**src/rtl/box_reduce_if.sv**
```systemverilog
// Handshake and box-count RAM bus between the box-reduction engine (slave) and
// its controller/RAM side (master).
interface box_reduce_if #(
   parameter int GRID_LOG = 3,
   parameter int DATA_LEN = 8
);
   logic                  start;
   logic                  abort;
   logic                  mode;
   logic [GRID_LOG:0]     cfg_levels;
   logic                  rd_en;
   logic [2*GRID_LOG:0]   rd_addr;
   logic [DATA_LEN-1:0]   rd_data;
   logic                  wr_en;
   logic [2*GRID_LOG:0]   wr_addr;
   logic [DATA_LEN-1:0]   wr_data;
   logic                  busy;
   logic                  done;
   logic                  level_valid;
   logic [GRID_LOG:0]     level_idx;
   logic [2*GRID_LOG-1:0] level_count;
   logic [1:0]            state_dbg;

   // start is a one-cycle request taken only in IDLE; done is a one-cycle
   // pulse; RAM read data is valid the cycle after rd_en; writes need no ack.
   modport slave (
      input  start, abort, mode, cfg_levels, rd_data,
      output rd_en, rd_addr, wr_en, wr_addr, wr_data, busy, done,
             level_valid, level_idx, level_count, state_dbg
   );

   modport master (
      output start, abort, mode, cfg_levels, rd_data,
      input  rd_en, rd_addr, wr_en, wr_addr, wr_data, busy, done,
             level_valid, level_idx, level_count, state_dbg
   );
endinterface

```
**src/rtl/box_reduce.sv**
```systemverilog
// Multi-level 2x2 box-reduction engine: reads quads from one RAM bank, writes
// the reduced value to the other, level by level, with a per-level count.
module box_reduce #(
   parameter int GRID_LOG = 3,
   parameter int DATA_LEN = 8
) (
   input  logic       CLK,
   input  logic       RST,
   box_reduce_if.slave bus
);
   localparam int AW = 2*GRID_LOG + 1;
   localparam int LW = GRID_LOG + 1;
   localparam int CW = 2*GRID_LOG;
   localparam int SW = DATA_LEN + 2;

   typedef enum logic [1:0] {IDLE, READ, DRAIN, DONE} state_t;

   state_t                state;
   logic                  mode_q;
   logic [LW-1:0]         levels_q;
   logic [LW-1:0]         k;
   logic [GRID_LOG-1:0]   r, c;
   logic [1:0]            w;
   logic                  drain_cnt;
   logic                  rd_en_q;
   logic [AW-1:0]         rd_addr_q;
   logic                  p_v;
   logic [1:0]            p_w;
   logic [GRID_LOG-1:0]   p_r, p_c;
   logic                  p_last;
   logic [SW-1:0]         acc;
   logic                  wr_en_q;
   logic [AW-1:0]         wr_addr_q;
   logic [DATA_LEN-1:0]   wr_data_q;
   logic                  busy_q, done_q, lv_q;
   logic [LW-1:0]         lv_idx_q;
   logic [CW-1:0]         lv_cnt_q;

   logic [GRID_LOG-1:0]   s_last;
   logic                  last_col, last_quad, last_read;
   logic [GRID_LOG-1:0]   r_n, c_n;
   logic [1:0]            w_n;
   logic [SW-1:0]         sum_n;
   logic [DATA_LEN-1:0]   res;
   logic [LW-1:0]         levels_in;

   function automatic logic [AW-1:0] mk_addr(input logic bank,
                                             input logic [GRID_LOG-1:0] rr,
                                             input logic [GRID_LOG-1:0] cc,
                                             input logic [1:0] ww);
      logic [GRID_LOG-1:0] row, col;
      row = (rr << 1) | GRID_LOG'(ww[1]);
      col = (cc << 1) | GRID_LOG'(ww[0]);
      return {bank, row, col};
   endfunction

   // Output side of level k is 2^(GRID_LOG-k), so the last index is all-ones >> k.
   assign s_last    = {GRID_LOG{1'b1}} >> k;
   assign last_col  = (c == s_last);
   assign last_quad = (r == s_last) && last_col;
   assign last_read = (w == 2'd3) && last_quad;
   assign levels_in = (bus.cfg_levels == '0 || bus.cfg_levels > LW'(GRID_LOG))
                      ? LW'(GRID_LOG) : bus.cfg_levels;
   assign sum_n     = (p_w == 2'd0) ? {2'b00, bus.rd_data}
                                    : acc + {2'b00, bus.rd_data};

   always_comb begin
      w_n = w + 2'd1;
      r_n = r;
      c_n = c;
      if (w == 2'd3) begin
         if (last_col) begin
            c_n = '0;
            r_n = r + GRID_LOG'(1);
         end else begin
            c_n = c + GRID_LOG'(1);
         end
      end
   end

   always_comb begin
      res = '0;
      if (mode_q)
         res = (sum_n != '0) ? DATA_LEN'(1) : '0;
      else if (|sum_n[SW-1:DATA_LEN])
         res = '1;
      else
         res = sum_n[DATA_LEN-1:0];
   end

   always_ff @(posedge CLK or posedge RST) begin
      if (RST) begin
         state     <= IDLE;
         mode_q    <= 1'b0;
         levels_q  <= '0;
         k         <= '0;
         r         <= '0;
         c         <= '0;
         w         <= '0;
         drain_cnt <= 1'b0;
         rd_en_q   <= 1'b0;
         rd_addr_q <= '0;
         p_v       <= 1'b0;
         p_w       <= '0;
         p_r       <= '0;
         p_c       <= '0;
         p_last    <= 1'b0;
         acc       <= '0;
         wr_en_q   <= 1'b0;
         wr_addr_q <= '0;
         wr_data_q <= '0;
         busy_q    <= 1'b0;
         done_q    <= 1'b0;
         lv_q      <= 1'b0;
         lv_idx_q  <= '0;
         lv_cnt_q  <= '0;
      end else if (bus.abort) begin
         state   <= IDLE;
         rd_en_q <= 1'b0;
         wr_en_q <= 1'b0;
         busy_q  <= 1'b0;
         done_q  <= 1'b0;
         lv_q    <= 1'b0;
         p_v     <= 1'b0;
      end else begin
         wr_en_q <= 1'b0;
         done_q  <= 1'b0;
         lv_q    <= 1'b0;

         // Tag the outstanding read so its data can be combined next cycle.
         p_v    <= rd_en_q;
         p_w    <= w;
         p_r    <= r;
         p_c    <= c;
         p_last <= last_quad;

         if (p_v) begin
            acc <= sum_n;
            if (p_w == 2'd3) begin
               wr_en_q   <= 1'b1;
               wr_data_q <= res;
               wr_addr_q <= {k[0], p_r, p_c};
               lv_cnt_q  <= lv_cnt_q + CW'(res != '0);
               if (p_last) begin
                  lv_q     <= 1'b1;
                  lv_idx_q <= k;
               end
            end
         end

         case (state)
            IDLE: begin
               if (bus.start) begin
                  mode_q    <= bus.mode;
                  levels_q  <= levels_in;
                  k         <= LW'(1);
                  r         <= '0;
                  c         <= '0;
                  w         <= '0;
                  rd_en_q   <= 1'b1;
                  rd_addr_q <= mk_addr(1'b0, '0, '0, 2'd0);
                  busy_q    <= 1'b1;
                  lv_cnt_q  <= '0;
                  state     <= READ;
               end
            end
            READ: begin
               if (last_read) begin
                  rd_en_q   <= 1'b0;
                  drain_cnt <= 1'b0;
                  state     <= DRAIN;
               end else begin
                  w         <= w_n;
                  r         <= r_n;
                  c         <= c_n;
                  rd_addr_q <= mk_addr(~k[0], r_n, c_n, w_n);
               end
            end
            DRAIN: begin
               // Two idle read cycles let the level's last write land first.
               if (!drain_cnt) begin
                  drain_cnt <= 1'b1;
               end else if (k < levels_q) begin
                  k         <= k + LW'(1);
                  r         <= '0;
                  c         <= '0;
                  w         <= '0;
                  rd_en_q   <= 1'b1;
                  rd_addr_q <= mk_addr(k[0], '0, '0, 2'd0);
                  lv_cnt_q  <= '0;
                  state     <= READ;
               end else begin
                  done_q <= 1'b1;
                  busy_q <= 1'b0;
                  state  <= DONE;
               end
            end
            DONE: state <= IDLE;
            default: state <= IDLE;
         endcase
      end
   end

   assign bus.rd_en       = rd_en_q;
   assign bus.rd_addr     = rd_addr_q;
   assign bus.wr_en       = wr_en_q;
   assign bus.wr_addr     = wr_addr_q;
   assign bus.wr_data     = wr_data_q;
   assign bus.busy        = busy_q;
   assign bus.done        = done_q;
   assign bus.level_valid = lv_q;
   assign bus.level_idx   = lv_idx_q;
   assign bus.level_count = lv_cnt_q;
   assign bus.state_dbg   = state;
endmodule

```
**src/flat_wrapper.sv**
```systemverilog
// flat-port wrapper written by rule: the top's interface ports become plain ports
module box_reduce_flat 
#(
   parameter int GRID_LOG = 3,
   parameter int DATA_LEN = 8
)
  (CLK, RST, bus_start, bus_abort, bus_mode, bus_cfg_levels, bus_rd_data, bus_rd_en, bus_rd_addr, bus_wr_en, bus_wr_addr, bus_wr_data, bus_busy, bus_done, bus_level_valid, bus_level_idx, bus_level_count, bus_state_dbg);
  box_reduce_if #(.GRID_LOG(GRID_LOG), .DATA_LEN(DATA_LEN)) bus_i ();
  input  logic CLK;
  input  logic RST;
  input wire logic [$bits(bus_i.start)-1:0] bus_start;
  input wire logic [$bits(bus_i.abort)-1:0] bus_abort;
  input wire logic [$bits(bus_i.mode)-1:0] bus_mode;
  input wire logic [$bits(bus_i.cfg_levels)-1:0] bus_cfg_levels;
  input wire logic [$bits(bus_i.rd_data)-1:0] bus_rd_data;
  output wire logic [$bits(bus_i.rd_en)-1:0] bus_rd_en;
  output wire logic [$bits(bus_i.rd_addr)-1:0] bus_rd_addr;
  output wire logic [$bits(bus_i.wr_en)-1:0] bus_wr_en;
  output wire logic [$bits(bus_i.wr_addr)-1:0] bus_wr_addr;
  output wire logic [$bits(bus_i.wr_data)-1:0] bus_wr_data;
  output wire logic [$bits(bus_i.busy)-1:0] bus_busy;
  output wire logic [$bits(bus_i.done)-1:0] bus_done;
  output wire logic [$bits(bus_i.level_valid)-1:0] bus_level_valid;
  output wire logic [$bits(bus_i.level_idx)-1:0] bus_level_idx;
  output wire logic [$bits(bus_i.level_count)-1:0] bus_level_count;
  output wire logic [$bits(bus_i.state_dbg)-1:0] bus_state_dbg;
  assign bus_i.start = bus_start;
  assign bus_i.abort = bus_abort;
  assign bus_i.mode = bus_mode;
  assign bus_i.cfg_levels = bus_cfg_levels;
  assign bus_i.rd_data = bus_rd_data;
  assign bus_rd_en = bus_i.rd_en;
  assign bus_rd_addr = bus_i.rd_addr;
  assign bus_wr_en = bus_i.wr_en;
  assign bus_wr_addr = bus_i.wr_addr;
  assign bus_wr_data = bus_i.wr_data;
  assign bus_busy = bus_i.busy;
  assign bus_done = bus_i.done;
  assign bus_level_valid = bus_i.level_valid;
  assign bus_level_idx = bus_i.level_idx;
  assign bus_level_count = bus_i.level_count;
  assign bus_state_dbg = bus_i.state_dbg;
  box_reduce #(.GRID_LOG(GRID_LOG), .DATA_LEN(DATA_LEN)) u_core (.CLK(CLK), .RST(RST), .bus(bus_i));
endmodule
```
**config.mk**
```make
export PLATFORM = ihp-sg13g2
export DESIGN_NAME = box_reduce_flat
export DESIGN_NICKNAME = d
export VERILOG_FILES = /design/src/rtl/box_reduce_if.sv /design/src/rtl/box_reduce.sv /design/src/flat_wrapper.sv
export SDC_FILE = /design/constraint.sdc
export NUM_CORES = 1
export LEC_CHECK = 0
export BUFFER_PORTS_ARGS = -buffer_cell sg13g2_buf_4
export CAP_MARGIN = 15
export CELL_PAD_IN_SITES_DETAIL_PLACEMENT = 1
export CELL_PAD_IN_SITES_GLOBAL_PLACEMENT = 1
export CORE_AREA = 18 18 141 144
export CTS_CLUSTER_SIZE = 8
export DETAILED_ROUTE_END_ITERATION = 8
export DIE_AREA = 0 0 159 162
export PLACE_DENSITY_LB_ADDON = 0.1
export SYNTH_ARGS = -nofsm -noshare
export SYNTH_HDL_FRONTEND = slang
export SYNTH_SLANG_ARGS = --single-unit
```
**constraint.sdc**
```tcl
create_clock -name CLK -period 2.9 [get_ports CLK]
set_input_delay 0.145 -clock CLK [delete_from_list [all_inputs] [get_ports CLK]]
set_output_delay 0.145 -clock CLK [all_outputs]
set_load 0.03 [all_outputs]
```
Yosys cells after proc, flatten, opt, wreduce, memory -nomap -nowiden

Cells that the tools add are included.

Bits in registers: 77
Logic and storage cells: 149
Output and inout port bits: 39

Shift operators: 1
Muxes and demuxes: 65
Reduce and logical (&&, ||, !) cells: 26
$add $sub $neg: 6
Magnitude comparators: 2
Equal/unequal tests: 19
Bitwise operators: 4

Operators by type and width:

| cell                                           | count |
|---|---|
| two-way mux 6 bit                              | 5 |
| two-way mux 7 bit                              | 4 |
| two-way mux 3 bit                              | 9 |
| two-way mux 1 bit                              | 21 |
| one-hot mux 7 bit (3 select lines)             | 1 |
| two-way mux 2 bit                              | 9 |
| one-hot mux 3 bit (3 select lines)             | 2 |
| two-way mux 4 bit                              | 4 |
| two-way mux 8 bit                              | 2 |
| one-hot mux 6 bit (2 select lines)             | 1 |
| AND reduction 3 bit                            | 4 |
| adder 10 x 8 -> 10 bit                         | 1 |
| two-way mux 10 bit                             | 1 |
| != test 2 x 1 -> 1 bit (second input constant) | 5 |
| AND reduction 5 bit                            | 2 |
| nonzero test 10 bit                            | 1 |
| != test 3 x 2 -> 1 bit (second input constant) | 3 |
| equality test 2 bit (second input constant)    | 4 |
| one-hot mux 2 bit (4 select lines)             | 1 |
| one-hot mux 4 bit (2 select lines)             | 1 |
| AND reduction 4 bit                            | 2 |
| AND reduction 8 bit                            | 1 |
| nonzero test 8 bit                             | 1 |
| AND reduction 7 bit                            | 1 |
| 26 further kinds                               | 37 |

Logic depth before layout (Yosys ltp)

Depth in word-level cells: 12
Mapped depth: 12

Worst setup path after synthesis

OpenSTA, ideal clock, no wires.

Kind: register -> register
From: register u_core.acc[1]
To: register u_core.lv_cnt_q[1], in the netlist u_core.bus.level_count[1]
Slack: 1.064 ns
Stages on the path, launching flop included: 13
Buffers on the path: 3
Data arrival time: 1.714 ns
Required time: 2.778 ns
Path through: dfrbpq_1 -> buf_16 -> a22oi_1 -> o21ai_1 -> buf_8 -> o21ai_1 -> a221oi_1 -> nand3_1 -> a221oi_1 -> and4_1 -> buf_8 -> nand3b_1 -> mux2_1

Longest elaborated chain between the ends: 12
Elaborated cells between the ends (all ways): 15
Classes of those cells: 2 x add/sub; 10 x mux; 3 x reduce/logical

Ends and longest elaborated chain:

| what                                                      | line                               | RTL |
|---|---|---|
| start, declared                                           | box_reduce.sv:31                   | `logic [SW-1:0] acc;` |
| start signal, assigned                                    | box_reduce.sv:138                  | `acc <= sum_n;` |
| adder 10 x 8 -> 10 bit (*)                                | box_reduce.sv:65                   | `: acc + {2'b00, bus.rd_data};` |
| two-way mux 10 bit (*)                                    | box_reduce.sv:64                   | `assign sum_n = (p_w == 2'd0) ? {2'b00, bus.rd_data}` |
| nonzero test 10 bit or OR reduction 2 bit (tied branches) | box_reduce.sv:84, box_reduce.sv:85 |  |
| two-way mux 1 bit or two-way mux 8 bit (tied branches)    | box_reduce.sv:84, box_reduce.sv:85 |  |
| two-way mux 8 bit (*)                                     | box_reduce.sv:83                   | `if (mode_q)` |
| nonzero test 8 bit (*)                                    | box_reduce.sv:143                  | `lv_cnt_q <= lv_cnt_q + CW'(res != '0);` |
| adder 6 x 1 -> 6 bit (*)                                  | box_reduce.sv:143                  |  |
| two-way mux 6 bit (*)                                     | box_reduce.sv:139                  | `if (p_w == 2'd3) begin` |
| two-way mux 6 bit (*)                                     | box_reduce.sv:137                  | `if (p_v) begin` |
| two-way mux 6 bit                                         | box_reduce.sv:183                  | `end else if (k < levels_q) begin` |
| two-way mux 6 bit                                         | box_reduce.sv:181                  | `if (!drain_cnt) begin` |
| one-hot mux 6 bit (2 select lines) (*)                    | box_reduce.sv:151                  | `case (state)` |
| end signal, assigned                                      | box_reduce.sv:143                  |  |
| end, declared                                             | box_reduce.sv:37                   | `logic [CW-1:0] lv_cnt_q;` |

Mark *: on every way between the ends. The rest lies on a longest branch, timed or not.
A chain may end at the register's enable or synchronous reset.

Worst setup path in the final report

Ends and elaborated chain as after synthesis.

==> summary.md <==
| Metric | Value |
|---|---|
| Buf+Inv Stages, Crit Path | `2` |
| Final Max Slew Viols | `0` |
| Seq/Total Area, Yosys | `0.456` |
| Static Leak | `421 nW` |
| Initial drt markers | `189` |
| Net count after synthesis | `487` |
| Crit share post-route | `0.800` |
| Worst hold margin | `0.0474 ns` |
| First-pass GRT wire length | `24.7 mm` |
| Layout area overhead | `14.9%` |
| Netlist cell types | `33` |
| Reg power frac | `0.539` |
| Critical path capture point | `u_core.bus.level_count[1]` |
| Worst setup path startpoint | `u_core.acc[1]` |
| Boundary Pins | `56` |
| Ys flop type | `dfrbpq_1` |
| Power, Total | `2.78 mW` |
| Syn Inst Count | `470` |
| Bufs on Longest Clock Path | `2` |
| Largest stage delay, worst path | `0.26 ns` |
| Gpl congestion | `0.496` |
| Via count | `3549` |
| Peak supply drop | `5090 uV` |
| Clk pwr share | `0.251` |
| GRT overflow | `0` |
| Die Wd | `159 um` |
| Core region area | `15300 um2` |
| Skew-Pair Late Insertion Delay | `0.33 ns` |
| Synthesized area | `7420 um2` |
| Final setup fails | `0` |
| Top post-synthesis cells by area | `dfrbpq_1 (46%), mux2_1 (8.1%), o21ai_1 (5.3%), a21oi_1 (4.3%), nor2_1 (4.1%)` |
| DR WL/cell | `28.3 um` |
| CP Capture Type | `register` |
| Register area | `3380 um2` |
| CP Max Fanout | `8` |
| Critical R2R Capture | `u_core.bus.level_count[1]` |
| Metal4 Routed Length | `294 um` |
| Arrival @ worst endpoint | `2.53 ns` |
| Max-cap violations | `0` |
| Largest net degree at the start of global routing | `17` |
| Multi-input logic area | `3510 um2` |
| H-Tree Depth | `4` |
| Post-Syn Area per Cell | `15.8 um2` |
| DRC Markers | `0` |
| Crit-path cells | `a22oi_1 -> o21ai_1 -> buf_1 -> o21ai_1 -> a221oi_1 -> nand3_1 -> a221oi_1 -> and4_1 -> buf_1 -> nand3b_1 -> mux2_1` |
| Synthesis warning total | `1` |
| WL final | `15.5 mm` |
| Vias per inst | `6.49` |
| Die Area | `25800 um2` |
| NetSw | `0.714 mW` |
| FF+latch count, synth | `69` |
| Cts bufs inserted | `17` |
| Violated checks | `fanout limit` |
| HPWL Detailed | `12.3 mm` |
| Power per Cell Area | `327 nW/um2` |
| Gate power share | `0.210` |
| Initial antenna violation count | `0` |
| Reg2reg setup slack | `0.58 ns` |
| Critical Path RT | `3.11 ns` |
| Switching share of total power | `0.256` |
| Root buffer cell | `buf_4` |
| Startpoint Class | `register` |
| CP Class | `register to register` |
| DR WL Metal3 | `5.92 mm` |
| Hold Path Class | `input pin to register` |
| Diodes inserted | `0` |
| Detail Route Antenna Nets | `0` |
| Number of global-route vias before repair | `3636` |
| Max-fanout violation count | `1` |
| Detailed Routing Iterations Pass 1 | `4` |
| GRT Total Usage | `0.0824` |
| Time the worst path needs with I/O delays and setup | `2.32 ns` |
| RSZ-0062 raised after global routing | `no` |
| Slowest cell on crit path | `dfrbpq_1` |
| FMAX | `431 MHz` |
| IO buf count | `55` |
| CTS tree | `done` |
| DRT Metal2 WL | `9.26 mm` |
| Nets | `555` |
| Initial Util | `0.486` |
| Delay-heaviest family, CP | `compound AO/OA/AOI/OAI gates` |
| Clk_skew | `0.00522 ns` |
| Fillers | `1019` |
| Int Power | `2.07 mW` |
| Post-Route Setup TNS | `0 ns` |
| Worst R2R Start | `u_core.acc[1]` |
| Site row count | `33` |
| Slew margin rel. | `0.874` |
| Worst Tran Pin Value | `0.316 ns` |
| Critical path depth | `11` |
| Num Clock Sinks | `69` |
| Yosys top cell by area | `dfrbpq_1` |
| Fraction of layout cells with a size suffix above 1 | `0.141` |
| Die height | `162 um` |
| Synth top area share | `0.456` |
| Status | `complete, but fails checks` |
| Final hold violations | `0` |
| Clk slew on worst S/H paths | `0.03 ns` |
| R2R depth | `11` |
| Tap Cells | `0` |
-- synthesized netlist by cell type, drive strengths merged, types with 8 or more instances --
cell and instances:
a22oi 10, nand2 38, mux2 33, buf 40, o21ai 43, dfrbpq 69
nor2b 8, and2 11, a21oi 36, nor4 15, a21o 15, nor3 18
inv 23, nand3 18, nor2 42
-- cell usage in the layout (no fill, tap or decap), types with 16 or more instances in the layout --
| master | netlist | final |
|---|---|---|
| buf_4 | 0 | 56 |
| buf_1 | 25 | 33 |
| dfrbpq_1 | 69 | 69 |
| nor3_1 | 16 | 16 |
| inv_1 | 22 | 33 |
| mux2_1 | 33 | 33 |
| o21ai_1 | 43 | 43 |
| a21oi_1 | 35 | 35 |
| nand3_1 | 18 | 18 |
| nand2_1 | 38 | 38 |
| nor2_1 | 42 | 42 |
| buf_8 | 3 | 16 |
-- power by group through the flow --
| stage | Sequential (mW) | Combinational (mW) | Clock (mW) |
|---|---|---|---|
| 2_1_floorplan | 1.48 | 0.477 | 0 |
| 3_3_place_gp | 1.51 | 0.562 | 0 |
| 3_5_place_dp | 1.51 | 0.575 | 0 |
| 4_1_cts | 1.50 | 0.581 | 0.715 |
| 5_1_grt | 1.51 | 0.643 | 0.756 |
| 6_report | 1.50 | 0.584 | 0.700 |
-- registers in the layout (all words and copies together), names as in the netlist, 2 cells and up --
register                count
u_core.acc                 10
u_core.bus.wr_data          8
u_core.bus.wr_addr          7
u_core.bus.level_count      6
u_core.bus.level_idx        4
u_core.bus.rd_addr          4
u_core.k                    4
u_core.p_c                  3
u_core.p_r                  3
u_core.bus.state_dbg        2
u_core.c                    2
u_core.levels_q             2
u_core.p_w                  2
u_core.r                    2
-- what timing repair did --
action                                 in CTS  in global routing
resized for setup                           0                  0
hold buffers                                0                  1
setup buffers                               0                  0
endpoints found under the hold margin       0                  1
-- kinds of logic after synthesis --
family / Yosys count / share of synthesized area
and+or+nand+nor: 186 / 0.226
muxes: 33 / 0.0807
xor gates and xnor gates: 10 / 0.0196
buffers and inverters: 63 / 0.0707
AOI/OAI and AO/OA: 109 / 0.147
DFF: 69 / 0.456
-- routing by layer --
metal | track usage | share of wire
Metal2 | 0.234 | 0.60
Metal3 | 0.112 | 0.38
Metal4 | 0 | 0.019
Metal5 | 0 | 0
-- layout make-up --
class                   instances  area share
inverters                      23      0.0149
multi-input cells             338       0.412
clock buffers                  17      0.0460
clock inverters                11     0.00702
repair buffers                 89       0.124
flip-flops and latches         69       0.396
-- worst min-delay path by stage --
stage,startpoint,endpoint,slack (ns),cells after the start
2_1_floorplan,u_core.p_c[2],u_core.p_c[2],0.27,2
3_3_place_gp,u_core.bus.rd_addr[6],u_core.bus.rd_addr[6],0.28,2
3_5_place_dp,u_core.bus.level_idx[2],u_core.bus.level_idx[2],0.28,2
4_1_cts,bus_mode,u_core.mode_q,0.002,2
5_1_grt,bus_abort,u_core.p_r[1],0.02,2
6_report,bus_cfg_levels[3],u_core.levels_q[1],0.05,3
-- metrics by stage --
stage                util  instances  cell area (um2)  setup WS, ns
floorplan               -        470             7420          1.06
global placement    0.528        518             8060         0.733
detailed placement  0.528        518             8060         0.608
CTS                 0.557        546             8510         0.590
global route        0.558        547             8530         0.394
finish              0.558        547             8530         0.581
-- worst register-to-register path: stages, from the launching register on --
cell	delay (ns)
dfrbpq_1	0.26
a22oi_1	0.18
o21ai_1	0.24
buf_1	0.21
o21ai_1	0.12
a221oi_1	0.19
nand3_1	0.14
a221oi_1	0.18
and4_1	0.22
buf_1	0.19
nand3b_1	0.13
mux2_1	0.16
Note: power is estimated with default switching activity, not from simulation.
